--- src/rtl/add_share_arb_if.sv ---
// Requester-side operand and result channels for add_share_arb.
// Master is the requester population, slave is the arbiter.
interface add_share_arb_if #(
  parameter int NREQ  = 4,
  parameter int WIDTH = 4
);
  logic [NREQ-1:0]       req_valid;
  logic [NREQ-1:0]       req_ready;
  logic [NREQ*WIDTH-1:0] req_a;
  logic [NREQ*WIDTH-1:0] req_b;
  logic [NREQ-1:0]       rsp_valid;
  logic [NREQ-1:0]       rsp_ready;
  logic [WIDTH:0]        rsp_sum;

  modport master (
    output req_valid, req_a, req_b, rsp_ready,
    input  req_ready, rsp_valid, rsp_sum
  );

  modport slave (
    input  req_valid, req_a, req_b, rsp_ready,
    output req_ready, rsp_valid, rsp_sum
  );
endinterface

--- src/rtl/add_share_arb.sv ---
// Round-robin arbiter sharing one registered adder
// between NREQ requesters (IDLE -> EXEC -> RESP).
module add_share_arb #(
  parameter int NREQ  = 4,
  parameter int WIDTH = 4
) (
  input  logic             clk,
  input  logic             rst_n,
  add_share_arb_if.slave   bus,
  output logic [WIDTH-1:0] add_a,
  output logic [WIDTH-1:0] add_b,
  input  logic [WIDTH+1:0] add_sum,
  output logic             busy,
  output logic [7:0]       done_cnt
);
  localparam int PW = (NREQ > 1) ? $clog2(NREQ) : 1;

  localparam logic [1:0] IDLE = 2'd0;
  localparam logic [1:0] EXEC = 2'd1;
  localparam logic [1:0] RESP = 2'd2;

  logic [1:0]       state;
  logic [PW-1:0]    ptr;
  logic [PW-1:0]    owner;
  logic [PW-1:0]    grant;
  logic [PW-1:0]    ptr_nxt;
  logic             any;
  logic [NREQ-1:0]  rsp_vld;
  logic [WIDTH-1:0] sel_a;
  logic [WIDTH-1:0] sel_b;
  logic             unused_msb;

  // first valid requester at or after ptr, wrapping
  always_comb begin
    logic [PW:0] idx;
    idx   = '0;
    grant = '0;
    any   = 1'b0;
    for (int k = NREQ - 1; k >= 0; k--) begin
      idx = {1'b0, ptr} + (PW+1)'(k);
      if (idx >= (PW+1)'(NREQ))
        idx = idx - (PW+1)'(NREQ);
      if (bus.req_valid[idx]) begin
        grant = idx[PW-1:0];
        any   = 1'b1;
      end
    end
  end

  assign sel_a = bus.req_a[grant*WIDTH +: WIDTH];
  assign sel_b = bus.req_b[grant*WIDTH +: WIDTH];

  assign ptr_nxt = (owner == PW'(NREQ - 1))
                 ? '0 : owner + 1'b1;

  assign bus.req_ready =
    (rst_n && state == IDLE && any)
    ? (NREQ'(1) << grant) : '0;

  assign bus.rsp_valid = rsp_vld;
  assign bus.rsp_sum   = (state == RESP)
                       ? add_sum[WIDTH:0] : '0;
  assign busy          = (state != IDLE);
  assign unused_msb    = add_sum[WIDTH+1];

  // sequencer: grant, wait for adder, hold result
  always_ff @(posedge clk) begin
    if (!rst_n) begin
      state    <= IDLE;
      ptr      <= '0;
      owner    <= '0;
      add_a    <= '0;
      add_b    <= '0;
      rsp_vld  <= '0;
      done_cnt <= '0;
    end else begin
      unique case (state)
        IDLE: begin
          if (any) begin
            add_a <= sel_a;
            add_b <= sel_b;
            owner <= grant;
            state <= EXEC;
          end
        end
        EXEC: begin
          rsp_vld <= NREQ'(1) << owner;
          state   <= RESP;
        end
        RESP: begin
          if (bus.rsp_ready[owner]) begin
            rsp_vld  <= '0;
            ptr      <= ptr_nxt;
            done_cnt <= done_cnt + 8'd1;
            state    <= IDLE;
          end
        end
        default: state <= IDLE;
      endcase
    end
  end
endmodule

--- src/flat_wrapper.sv ---
// flat-port wrapper written by rule: the top's interface ports become plain ports
module add_share_arb_flat 
#(
  parameter int NREQ  = 4,
  parameter int WIDTH = 4
)
  (clk, rst_n, add_a, add_b, add_sum, busy, done_cnt, bus_req_valid, bus_req_a, bus_req_b, bus_rsp_ready, bus_req_ready, bus_rsp_valid, bus_rsp_sum);
  add_share_arb_if #(.NREQ(NREQ), .WIDTH(WIDTH)) bus_i ();
  input  logic clk;
  input  logic rst_n;
  output logic [WIDTH-1:0] add_a;
  output logic [WIDTH-1:0] add_b;
  input  logic [WIDTH+1:0] add_sum;
  output logic busy;
  output logic [7:0] done_cnt;
  input wire logic [$bits(bus_i.req_valid)-1:0] bus_req_valid;
  input wire logic [$bits(bus_i.req_a)-1:0] bus_req_a;
  input wire logic [$bits(bus_i.req_b)-1:0] bus_req_b;
  input wire logic [$bits(bus_i.rsp_ready)-1:0] bus_rsp_ready;
  output wire logic [$bits(bus_i.req_ready)-1:0] bus_req_ready;
  output wire logic [$bits(bus_i.rsp_valid)-1:0] bus_rsp_valid;
  output wire logic [$bits(bus_i.rsp_sum)-1:0] bus_rsp_sum;
  assign bus_i.req_valid = bus_req_valid;
  assign bus_i.req_a = bus_req_a;
  assign bus_i.req_b = bus_req_b;
  assign bus_i.rsp_ready = bus_rsp_ready;
  assign bus_req_ready = bus_i.req_ready;
  assign bus_rsp_valid = bus_i.rsp_valid;
  assign bus_rsp_sum = bus_i.rsp_sum;
  add_share_arb #(.NREQ(NREQ), .WIDTH(WIDTH)) u_core (.clk(clk), .rst_n(rst_n), .bus(bus_i), .add_a(add_a), .add_b(add_b), .add_sum(add_sum), .busy(busy), .done_cnt(done_cnt));
endmodule
--- config.mk ---
export PLATFORM = asap7
export DESIGN_NAME = add_share_arb_flat
export DESIGN_NICKNAME = d
export VERILOG_FILES = /design/src/rtl/add_share_arb_if.sv /design/src/rtl/add_share_arb.sv /design/src/flat_wrapper.sv
export SDC_FILE = /design/constraint.sdc
export NUM_CORES = 1
export LEC_CHECK = 0
export ABC_AREA = 1
export BUFFER_PORTS_ARGS = -buffer_cell BUFx2_ASAP7_75t_R
export CAP_MARGIN = 20
export CORE_MARGIN = 2.5
export CORE_UTILIZATION = 34
export CORNER = WC
export CTS_CLUSTER_SIZE = 16
export DETAILED_ROUTE_END_ITERATION = 6
export GPL_TIMING_DRIVEN = 0
export MAX_ROUTING_LAYER = M5
export PLACE_DENSITY = 0.67
export SLEW_MARGIN = 40
export SYNTH_ARGS = -nofsm -noshare
export SYNTH_HDL_FRONTEND = slang
export SYNTH_SLANG_ARGS = --single-unit
--- constraint.sdc ---
# times in ps, capacitances in fF
create_clock -name clk -period 860 [get_ports clk]
set_input_delay 172 -clock clk [delete_from_list [all_inputs] [get_ports clk]]
set_output_delay 172 -clock clk [all_outputs]
set_load 5 [all_outputs]
Word level (Yosys, flattened, before mapping)
Cells that the tools add are included.
{"block": "op_classes", "n_addsub": 9, "n_mul": 0, "div": 0, "n_lt_le_gt_ge": 9, "eq_ne": 5, "shift": 4, "n_mux": 30, "bitwise": 0, "n_reduce_logical": 9}
{"cell": "indexed part select 16 x 5 -> 4 bit", "n": 2}
{"cell": "2-to-1 mux 2 bit", "n": 7}
{"cell": "less-than comparator 3 bit (second input constant)", "n": 4}
{"cell": "2-to-1 mux 3 bit", "n": 4}
{"cell": "binary-select mux 1 bit (select 2 bit)", "n": 5}
{"cell": ">= comparator 3 bit (second input constant)", "n": 3}
{"cell": "2-to-1 mux 1 bit", "n": 9}
{"cell": "subtractor 3 bit (second input constant)", "n": 3}
{"cell": "adder 8 x 1 -> 8 bit (second input constant)", "n": 1}
{"cell": "2-to-1 mux 4 bit", "n": 2}
{"cell": "one-hot mux 4 bit (2 select lines)", "n": 1}
{"cell": "AND reduction 2 bit", "n": 4}
{"cell": "<< shifter 1 x 2 -> 4 bit (first input constant)", "n": 2}
{"cell": "adder 2 x 2 -> 3 bit (second input constant)", "n": 2}
{"cell": "one-hot mux 2 bit (3 select lines)", "n": 1}
{"cell": "2-to-1 mux 5 bit", "n": 1}
{"cell": "equality test 2 bit (second input constant)", "n": 2}
{"cell": "nonzero test 2 bit", "n": 2}
{"cell": "adder 2 x 1 -> 3 bit (second input constant)", "n": 1}
{"cell": ">= comparator 2 x 3 -> 1 bit (second input constant)", "n": 1}
{"cell": "less-than comparator 2 x 3 -> 1 bit (second input constant)", "n": 1}
{"cell": "subtractor 2 x 3 -> 3 bit (second input constant)", "n": 1}
{"cell": "adder 2 x 1 -> 2 bit (second input constant)", "n": 1}
{"cell": "equality test 2 x 1 -> 1 bit (second input constant)", "n": 1}
{"cell": "4 further kinds", "n": 5}
{"block": "totals", "ff_bits": 26, "latchBits": 0, "ram_bits": 0, "rom_bits": 0, "in_bits": 48, "output_inout_bits": 30, "wordCells": 73, "memories": 0}

Longest topological paths before layout
Gate-level depths: netlist of the first run.
{"block": "logic_depth", "word_depth": 11, "ltp_mapped": 13, "mapped_depth_nobuf": 11}

Least setup slack after synthesis of the first run
Ideal clock, no wire load.
{"block": "synth_timing", "kind": "input to output", "startpoint": "in bus_req_valid[3]", "endpoint": "out bus_req_ready[0]", "arrival_ps": 500.7, "required_time_ps": 688.0, "setup_slack_ps": 187.3, "stages": 10, "n_path_buf": 2, "cell_sequence": "INVx1 > NAND2x1 > NAND2x1 > NOR3x1 > NOR2x1 > OAI21x1 > BUFx6f > INVx1 > BUFx4f > AND3x1"}
{"block": "synth_between", "elab_chain_len": 8, "word_cells_on_any_way": 19, "classes_between": "1 x shift; 17 x mux; 1 x reduce/logical"}
{"element": "start, declared", "line_no": "flat_wrapper.sv:16", "source": "input wire logic [$bits(bus_i.req_valid)-1:0] bus_req_valid;"}
{"element": "binary-select mux 1 bit (select 2 bit)", "line_no": "add_share_arb.sv:43", "source": "if (bus.req_valid[idx]) begin"}
{"element": "2-to-1 mux 1 bit (not written as such)", "line_no": "add_share_arb.sv:43"}
{"element": "2-to-1 mux 2 bit / 2-to-1 mux 1 bit (equally long branches) (4 in series)", "line_no": "add_share_arb.sv:43"}
{"element": "<< shifter 1 x 2 -> 4 bit / logical AND 1 bit (equally long branches)", "line_no": "add_share_arb.sv:58, add_share_arb.sv:57"}
{"element": "2-to-1 mux 4 bit (*)", "line_no": "add_share_arb.sv:58", "source": "? (NREQ'(1) << grant) : '0;"}
{"element": "end, declared", "line_no": "flat_wrapper.sv:20", "source": "output wire logic [$bits(bus_i.req_ready)-1:0] bus_req_ready;"}
Every way passes the cells marked *; elsewhere a longest branch is shown, timed or not. The select of a mux whose other input is x is not followed.

Worst setup path in the final report of the first run
{"block": "layout_timing", "startpoint": "reg u_core.ptr[0]", "endpoint": "out bus_req_ready[2]"}
{"block": "layout_between", "elab_chain_len": 11, "word_cells_on_any_way": 34, "classes_between": "7 x add/sub; 4 x order compare; 1 x shift; 21 x mux; 1 x reduce/logical"}
{"element": "start, declared", "line_no": "add_share_arb.sv:23", "source": "logic [PW-1:0] ptr;"}
{"element": "start signal, assigned", "line_no": "add_share_arb.sv:93", "source": "ptr <= ptr_nxt;"}
{"element": "adder 2 x 2 -> 3 bit", "line_no": "add_share_arb.sv:40", "source": "idx = {1'b0, ptr} + (PW+1)'(k);"}
{"element": "subtractor 3 bit / >= comparator 3 bit (equally long branches)", "line_no": "add_share_arb.sv:42, add_share_arb.sv:41"}
{"element": "2-to-1 mux 3 bit", "line_no": "add_share_arb.sv:41", "source": "if (idx >= (PW+1)'(NREQ))"}
{"element": "binary-select mux 1 bit (select 2 bit)", "line_no": "add_share_arb.sv:43"}
{"element": "2-to-1 mux 1 bit (not written as such)", "line_no": "add_share_arb.sv:43"}
{"element": "2-to-1 mux 2 bit / 2-to-1 mux 1 bit (equally long branches) (4 in series)", "line_no": "add_share_arb.sv:43"}
{"element": "<< shifter 1 x 2 -> 4 bit / logical AND 1 bit (equally long branches)", "line_no": "add_share_arb.sv:58, add_share_arb.sv:57"}
{"element": "2-to-1 mux 4 bit (*)", "line_no": "add_share_arb.sv:58"}
Marks and branches as above.

==> results of run 1 <==
## cell type report
| cell class | instances | area (um2) | share of cell area |
|---|---|---|---|
| Multi-Input combinational cell | 192 | 20.5 | 0.524 |
| Sequential cell | 26 | 7.58 | 0.194 |
| Timing Repair Buffer | 76 | 5.54 | 0.142 |
| Tap cell | 68 | 1.98 | 0.0507 |
| Inverter | 44 | 1.94 | 0.0496 |
| Buffer | 12 | 1.24 | 0.0317 |
| Clock buffer | 4 | 0.335 | 0.00858 |
## power groups by stage
stage	Combinational, mW	Clock [mW]	Sequential [mW]
5_1_grt	0.0629	0.0136	0.0365
6_report	0.0594	0.0126	0.0363
2_1_floorplan	0.0485	0	0.0372
4_1_cts	0.0603	0.0128	0.0363
3_3_place_gp	0.0599	0	0.0375
3_5_place_dp	0.0602	0	0.0375
## synthesized netlist by cell type
library cell / instances
AND2x2: 16
AND3x1: 15
AND4x1: 1
AO21x1: 15
AOI211x1: 2
AOI21x1: 31
AOI22x1: 1
BUFx2: 3
BUFx3: 4
BUFx4f: 2
BUFx6f: 3
DFFHQNx1: 26
INVx1: 43
INVx2: 1
NAND2x1: 19
NAND2x2: 3
NAND3x1: 13
NOR2x1: 35
NOR2x2: 1
NOR3x1: 2
OA21x2: 10
OAI21x1: 22
OR4x1: 1
XNOR2x2: 1
XOR2x1: 1
XOR2x2: 3
## flip-flops by register name, summed over array words and instances (netlist names)
register              count
u_core.add_a              4
u_core.owner              2
u_core.state              2
u_core.ptr                2
u_core.add_b              4
u_core.done_cnt           8
u_core.bus.rsp_valid      4
## per-layer routing
layer,vias to the layer above,track usage
M2,1180,0.0806
M5,0,0.0108
M4,33,0.0395
M1,1041,-
M3,113,0.0735
M7,-,-
M6,0,-
## kinds of logic after synthesis
group,Yosys count,synth area share
buf+inv,56,0.102
xor+xnor,5,0.0262
compound gates,81,0.289
simple gates,106,0.340
flops,26,0.243
## worst paths after layout
| path | from | to | slack (ps) | cells after the start |
|---|---|---|---|---|
| worst max-delay path | u_core.ptr[0]$_SDFFE_PN0P_ | bus_req_ready[2] | 83 | 10 |
| worst min-delay path | u_core.done_cnt[4]$_SDFFE_PN0P_ | u_core.done_cnt[4]$_SDFFE_PN0P_ | 92 | 1 |
| worst max register to register | u_core.ptr[0]$_SDFFE_PN0P_ | u_core.add_b[0]$_SDFFE_PN0P_ | 320 | 12 |
| worst min register to register | u_core.done_cnt[4]$_SDFFE_PN0P_ | u_core.done_cnt[4]$_SDFFE_PN0P_ | 92 | 1 |
==> reports/metrics.cfg, run 1 <==
[status]
status = completed

[setup_path]
cp.required_ps = 688
arrival_ps = 605
critPathMaxFanout = 10
start_kind = register
worst-path-buf-inv = 2
cp_top_family = simple AND/OR/NAND/NOR gates
crit_type = register to output pin
cp_cell_sequence = BUFx6f, XOR2x1, OAI21x1, NAND2x1, OAI21x1, NAND2x2, NAND2x2, NOR2x1, AND2x2, BUFx2
max_stage_delay_ps = 127
slowest_stage = DFFHQNx1
cp-end-kind = output pin

[yosys]
yosysWarnings = 1
ys_seq_area_frac = 0.243
synthTopCellsByArea = DFFHQNx1 (24%), AOI21x1 (12%), NOR2x1 (9.8%)
synthDistinctLibCells = 26
synth_area_um2 = 31.2
synth_nets = 322
ys_ff_latch = 26
yosysTopAreaCellShare = 0.243
avgSynthCellArea_um2 = 0.114
synthCells = 274
yosysTopAreaCell = DFFHQNx1

[global_route]
grt_pass1_wl_mm = 1.15
overflow = 0
track_usage = 0.0538
grt_max_degree = 15
grt_pass1_vias = 2298

[clock_tree]
clkLatencyLatePin_ps = 75
post-cts-setup-buffer-count = 0
cts.hold.buffers_added = 0
numCtsBuffers = 3
clock_sinks = 26
cts_tree = done
cts-resized-gates = 0
clk_pin_slew_ps = 67
cts_buffer_depth = 2
cts_max_level = 1
clock-root-buffer = BUFx2

[sta]
hold_viol = 0
fmax_ghz = 1.29
tns_ps = 0
fin_crit_ps = 777
maxSlewViolCount = 0
hold_slack_ps = 91.9
slew_headroom = 0.600
finClkSkew_ps = 8.65
worstMarginPinSlew_ps = 128
worst_slack_ps = 82.8
rsz0062_at_grt = false
finalSetupViolations = 0
finalCritPeriodShare = 0.904

[job]
cap_violations = 0

[finish]
fillers = 481
syn_to_final_growth_pct = 25.2
antenna_cells = 0
layout-drive-gt1-share = 0.359
stdcell_count = 422
fin_util = 0.448
most-common-layout-cells = BUFx2 (82), INVx1 (43), NOR2x1 (35)
layout_commonest_cell = BUFx2
finalInstanceArea_um2 = 39.1
final_net_count = 403

[detailed_routing]
drc_errors = 0
avgRoutedWirePerCell_um = 1.72
drt.antenna.violating_nets = 0
drt-total-wl_um = 727
wl_m4_um = 129
top_layer_used = M5
vias_per_cell = 5.61
vias = 2367
drt-m2-wl_um = 259
first_iter_violations = 27
m3WireLength_um = 300
drt_pass1_iterations = 2

[placed_design]
dp_slack_ps = 117
dpl.hpwl_um = 659
dpl_cell_area_um2 = 38.7
portBuffers = 76
gp_congestion = 0.548
dpl.cell_count = 418

[power]
leakagePower_nw = 461
p_seq_frac = 0.335
swShare = 0.432
combPwrFrac = 0.549
p_total_mw = 0.108
intPower_mw = 0.0610
powerDensity_nw_per_um2 = 2770
net-switching-power_mw = 0.0468
p_clk_frac = 0.117
vdd_drop_max_v = 0.000961

[floorplan]
rows = 34
core_um2 = 87.2
io_pins = 78
floorplan.initialDensity = 0.358
fp.dieW_um = 14.6
die_y_um = 14.6
dieArea_um2 = 213

[hold_path]
hp-class = register to register

(Power assumes the default switching activity.)
==> run 2, diff against run 1 <==
--- a/config.mk
+++ b/config.mk
@@ -9,13 +9,12 @@
 export BUFFER_PORTS_ARGS = -buffer_cell BUFx2_ASAP7_75t_R
 export CAP_MARGIN = 20
 export CORE_MARGIN = 2.5
-export CORE_UTILIZATION = 34
+export CORE_UTILIZATION = 35
 export CORNER = WC
-export CTS_CLUSTER_SIZE = 16
 export DETAILED_ROUTE_END_ITERATION = 6
 export GPL_TIMING_DRIVEN = 0
 export MAX_ROUTING_LAYER = M5
-export PLACE_DENSITY = 0.67
+export PLACE_DENSITY = 0.68
 export SLEW_MARGIN = 40
 export SYNTH_ARGS = -nofsm -noshare
 export SYNTH_HDL_FRONTEND = slang
==> run 2 against run 1 <==
Against the previous run:
- non-clock buffer count unchanged
- critical path type unchanged
- clock power about the same
- fmax decreased by 0.18%
- first-iteration DRC count increased by 22%
- die area decreased by 1.9%
- critical path depth increased by 1
- sequential share of layout area unchanged
==> reports/metrics.cfg, run 2 (synthesis results as in run 1) <==
[status]
status = completed

[finish]
fillers = 475  ; -1.2%
fin_util = 0.453  ; +0.00515
layout_commonest_cell = BUFx2
syn_to_final_growth_pct = 25.2  ; unchanged
multiInputGateArea_um2 = 20.5  ; unchanged
antenna_cells = 0  ; unchanged
final_net_count = 403  ; unchanged
layout-drive-gt1-share = 0.359  ; unchanged
regMostFlops = u_core.done_cnt
regArea_um2 = 7.58  ; unchanged
largest_reg_flops = 8  ; unchanged
most-common-layout-cells = BUFx2 (82), INVx1 (43), NOR2x1 (35)
finalInstanceArea_um2 = 39.1  ; unchanged

[setup_path]
cp_cell_sequence = BUFx6f, NAND2x1, NAND2x1, NOR3x1, NOR2x1, OAI21x1, BUFx6f, INVx1, BUFx4f, AND3x1, BUFx2
critPathMaxFanout = 10  ; unchanged
crit_type = register to output pin
slowest_stage = DFFHQNx1
path_depth = 11  ; +1
arrival_ps = 607  ; about the same
ff2ff_path_depth = 9  ; -3
cp-end-kind = output pin
max_stage_delay_ps = 126  ; about the same
worst-path-buf-inv = 5  ; +3
cp.required_ps = 688  ; about the same
cp_top_family = buffers and inverters
start_kind = register

[sta]
rsz0062_at_grt = false
slew_headroom = 0.580  ; -0.0205
fin_crit_ps = 779  ; +1.44 ps
fmax_ghz = 1.28  ; -0.18%
tns_ps = 0  ; unchanged
worstMarginPinSlew_ps = 134  ; +6.55 ps
finalCritPeriodShare = 0.905  ; +0.00167
finClkSkew_ps = 7.74  ; -0.907 ps
finalSetupViolations = 0  ; unchanged
maxSlewViolCount = 0  ; unchanged
hold_viol = 0  ; unchanged

[global_route]
grt_pass1_wl_mm = 1.17  ; +1.7%
grt_max_degree = 15  ; unchanged
grt_pass1_vias = 2323  ; +1.1%
overflow = 0  ; unchanged
track_usage = 0.0554  ; +0.00160

[detailed_routing]
drt_pass1_iterations = 4  ; +2
drc_errors = 0  ; unchanged
vias = 2368  ; +0.042%
vias_per_cell = 5.61  ; about the same
drt-total-wl_um = 725  ; -0.28%
drt-m2-wl_um = 260  ; +0.39%
first_iter_violations = 33  ; +22%
avgRoutedWirePerCell_um = 1.72  ; -0.28%
drt.antenna.violating_nets = 0  ; unchanged
wl_m4_um = 126  ; -2.3%
m3WireLength_um = 308  ; +2.7%

[clock_tree]
post-cts-setup-buffer-count = 0  ; unchanged
cts_tree = done
clock-root-buffer = BUFx2
cts-resized-gates = 0  ; unchanged
clock_sinks = 26  ; unchanged
clk_pin_slew_ps = 67  ; about the same
cts_max_level = 1  ; unchanged
cts.hold.buffers_added = 0  ; unchanged
cts_buffer_depth = 2  ; unchanged
numCtsBuffers = 3  ; unchanged
clkLatencyLatePin_ps = 75  ; about the same

[placed_design]
dpl_cell_area_um2 = 38.7  ; unchanged
dpl.hpwl_um = 647  ; -1.9%
portBuffers = 76  ; unchanged
gp_congestion = 0.549  ; +0.24%

[power]
powerDensity_nw_per_um2 = 2770  ; about the same
vdd_drop_max_v = 0.000993  ; +3.3%
leakagePower_nw = 461  ; unchanged
p_total_mw = 0.108  ; about the same

[floorplan]
die_y_um = 14.4  ; -0.95%
core_um2 = 86.3  ; -1.1%
io_pins = 78  ; unchanged
rows = 34  ; unchanged
dieArea_um2 = 209  ; -1.9%
floorplan.initialDensity = 0.362  ; +0.00411
fp.dieW_um = 14.4  ; -0.95%

[hold_path]
hold_depth = 1  ; unchanged
hp-class = register to register

[job]
cap_violations = 0  ; unchanged

-- run 2: cell counts in the layout (fill, tap and decap cells not counted) --
No cell type changed its count.
-- run 2: metrics by stage --
stage	instances	worst slack, ps	hold slack (ps)
2_1_floorplan	274	187	89.4
3_3_place_gp	418	118	93.8
3_5_place_dp	418	116	96.2
4_1_cts	422	78.2	94.8
5_1_grt	422	51.1	101
6_report	422	81.3	94.8
-- run 2: path summary, 6_finish.rpt --
path / startpoint / to / slack, ps
max: u_core.ptr[0]$_SDFFE_PN0P_ / bus_req_ready[1] / 81
max reg2reg: u_core.ptr[0]$_SDFFE_PN0P_ / u_core.add_a[2]$_SDFFE_PN0P_ / 318
min reg2reg: u_core.done_cnt[4]$_SDFFE_PN0P_ / u_core.done_cnt[4]$_SDFFE_PN0P_ / 95
min: u_core.done_cnt[4]$_SDFFE_PN0P_ / u_core.done_cnt[4]$_SDFFE_PN0P_ / 95
-- run 2: area by class of cell --
class | count | area share
Buffer | 12 | 0.0317
Inverter | 44 | 0.0496
Sequential cell | 26 | 0.194
Tap cell | 68 | 0.0507
Clock buffer | 4 | 0.00858
Multi-Input combinational cell | 192 | 0.524
Timing Repair Buffer | 76 | 0.142
-- run 2: layer usage --
layer / global-route usage / vias up / share of wire
M1: - / 1041 / -
M2: 0.0840 / 1164 / 0.36
M3: 0.0771 / 128 / 0.42
M4: 0.0389 / 35 / 0.17
M5: 0.00971 / 0 / 0.040
M6: - / 0 / 0
M7: - / - / 0
-- run 2: power breakdown --
group	internal, mW	switching [mW]	total (mW)
sequential	0.0338	0.00235	0.0363
combinational	0.0227	0.0363	0.0593
clock	0.00447	0.00821	0.0127
total	0.0610	0.0468	0.108
==> run 3, diff against run 2 <==
--- a/config.mk
+++ b/config.mk
@@ -9,12 +9,12 @@
 export BUFFER_PORTS_ARGS = -buffer_cell BUFx2_ASAP7_75t_R
 export CAP_MARGIN = 20
 export CORE_MARGIN = 2.5
-export CORE_UTILIZATION = 35
+export CORE_UTILIZATION = 38
 export CORNER = WC
 export DETAILED_ROUTE_END_ITERATION = 6
 export GPL_TIMING_DRIVEN = 0
 export MAX_ROUTING_LAYER = M5
-export PLACE_DENSITY = 0.68
+export PLACE_DENSITY = 0.72
 export SLEW_MARGIN = 40
 export SYNTH_ARGS = -nofsm -noshare
 export SYNTH_HDL_FRONTEND = slang
==> run 3 against run 2 <==
Against the previous run:
- setup slack improved by 0.37 ps
- clock power fell by 17%
- first-iteration DRC count fell by 48%
- critical endpoint is now bus_req_ready[0]
- largest power group unchanged
==> reports/metrics.cfg, run 3 (synthesis results as in run 1) <==
[clock_tree]
clkLatencyLatePin_ps = 73  ; -2 ps
clock_sinks = 26  ; unchanged
cts_tree = done
cts-resized-gates = 0  ; unchanged
cts.hold.buffers_added = 0  ; unchanged
clk_pin_slew_ps = 63  ; -4 ps
numCtsBuffers = 3  ; unchanged
cts_max_level = 1  ; unchanged
cts_buffer_depth = 2  ; unchanged
post-cts-setup-buffer-count = 0  ; unchanged
clock-root-buffer = BUFx2

[floorplan]
core_um2 = 77.9  ; -9.7%
io_pins = 78  ; unchanged
rows = 32  ; -5.9%
floorplan.initialDensity = 0.401  ; +0.0387
die_y_um = 14.1  ; -2.6%
fp.dieW_um = 14.1  ; -2.6%
dieArea_um2 = 198  ; -5.2%

[setup_path]
arrival_ps = 606  ; about the same
cp.required_ps = 688  ; about the same
crit_type = register to output pin
ff2ff_path_depth = 12  ; +3
r2r-end = u_core.add_b[1]$_SDFFE_PN0P_
cp-end-kind = output pin
critPathMaxFanout = 10  ; unchanged
start_kind = register
r2r_setup_slack_ps = 320  ; +2 ps
reg2reg_from = u_core.ptr[0]$_SDFFE_PN0P_

[power]
leakagePower_nw = 459  ; -0.41%
vdd_drop_max_v = 0.000666  ; -33%
powerDensity_nw_per_um2 = 2740  ; -1.2%
p_total_mw = 0.106  ; -1.8%

[detailed_routing]
drc_errors = 0  ; unchanged
drt-m2-wl_um = 269  ; +3.5%
first_iter_violations = 17  ; -48%
drt.antenna.violating_nets = 0  ; unchanged
vias_per_cell = 5.82  ; +3.7%
m3WireLength_um = 306  ; -0.65%
wl_m4_um = 138  ; +9.5%
avgRoutedWirePerCell_um = 1.77  ; +3.3%
drt_pass1_iterations = 4  ; unchanged
vias = 2426  ; +2.4%
drt-total-wl_um = 740  ; +2.1%

[status]
status = completed

[sta]
maxSlewViolCount = 0  ; unchanged
finalSetupViolations = 0  ; unchanged
fin_crit_ps = 778  ; -0.366 ps
hold_slack_ps = 93.0  ; -1.84 ps
slew_headroom = 0.590  ; +0.00981
hold_viol = 0  ; unchanged
finClkSkew_ps = 7.05  ; -0.694 ps
tns_ps = 0  ; unchanged
fmax_ghz = 1.28  ; about the same
finalCritPeriodShare = 0.905  ; about the same
rsz0062_at_grt = false
worst_slack_ps = 81.7  ; +0.366 ps
worstMarginPinSlew_ps = 131  ; -3.14 ps

[hold_path]
hp-start = u_core.done_cnt[4]$_SDFFE_PN0P_
hp-class = register to register
hold_depth = 1  ; unchanged
hold_end = u_core.done_cnt[4]$_SDFFE_PN0P_

[finish]
most-common-layout-cells = BUFx2 (82), INVx1 (43), NOR2x1 (35)
final_net_count = 403  ; unchanged
antenna_cells = 0  ; unchanged
fin_util = 0.499  ; +0.0455
largest_reg_flops = 8  ; unchanged
layout_commonest_cell = BUFx2
syn_to_final_growth_pct = 24.4
regMostFlops = u_core.done_cnt
layout-drive-gt1-share = 0.357  ; -0.00182

[placed_design]
gp_congestion = 0.553  ; +0.67%
dpl.hpwl_um = 658  ; +1.7%
portBuffers = 76  ; unchanged
dp_slack_ps = 111  ; -4.50 ps

[global_route]
grt_pass1_vias = 2393  ; +3.0%
grt_max_degree = 14  ; -1
track_usage = 0.0585  ; +0.00312
grt_pass1_wl_mm = 1.16  ; -1.1%
overflow = 0  ; unchanged

[job]
cap_violations = 0  ; unchanged

-- run 3: report_power, final --
group / leakage (nW) / switching, mW / total, mW / internal, mW
Combinational: 387 / 0.0365 / 0.0596 / 0.0227
Clock: 2.83 / 0.00771 / 0.0106 / 0.00284
Sequential: 69.5 / 0.00232 / 0.0362 / 0.0338
-- run 3: worst max-delay path: stages, from the launching register on --
cell and delay [ps]:
DFFHQNx1 126, BUFx6f 53, NAND2x1 18, NAND2x1 41, NOR3x1 39, NOR2x1 24
OAI21x1 18, BUFx6f 38, INVx1 30, BUFx4f 49, AND3x1 46, BUFx2 45
-- run 3: stage by stage --
step | cells | cell area, um2
after floorplan | 274 | 31.2
after global placement | 414 | 38.6
after detailed placement | 414 | 38.6
after CTS | 417 | 38.8
after global routing | 417 | 38.8
final | 417 | 38.8
-- run 3: area by class of cell --
cell class,instances,area (um2)
Timing Repair Buffer,76,5.54
Sequential cell,26,7.58
Clock buffer,3,0.219
Tap cell,64,1.87
Multi-Input combinational cell,192,20.5
Fill cell,448,39.1
Inverter,44,1.94
Buffer,12,1.24
-- run 3: worst max path at each step --
stage / startpoint / endpoint / slack (ps) / cells past startpoint
6_report: u_core.ptr[0]$_SDFFE_PN0P_ / bus_req_ready[0] / 82 / 11
3_5_place_dp: bus_req_valid[3] / bus_req_ready[0] / 111 / 12
3_3_place_gp: bus_req_valid[3] / bus_req_ready[0] / 115 / 12
4_1_cts: u_core.ptr[0]$_SDFFE_PN0P_ / bus_req_ready[0] / 79 / 11
5_1_grt: u_core.ptr[0]$_SDFFE_PN0P_ / bus_req_ready[0] / 52 / 11
2_1_floorplan: bus_req_valid[3] / bus_req_ready[0] / 187 / 10
-- run 3: routing by layer --
metal  up-vias  share of wire  track usage
M1        1040              -            -
M2        1243           0.36       0.0870
M3         120           0.41       0.0820
M4          23           0.19       0.0427
M5           0          0.035       0.0100
M6           0              0            -
M7           -              0            -
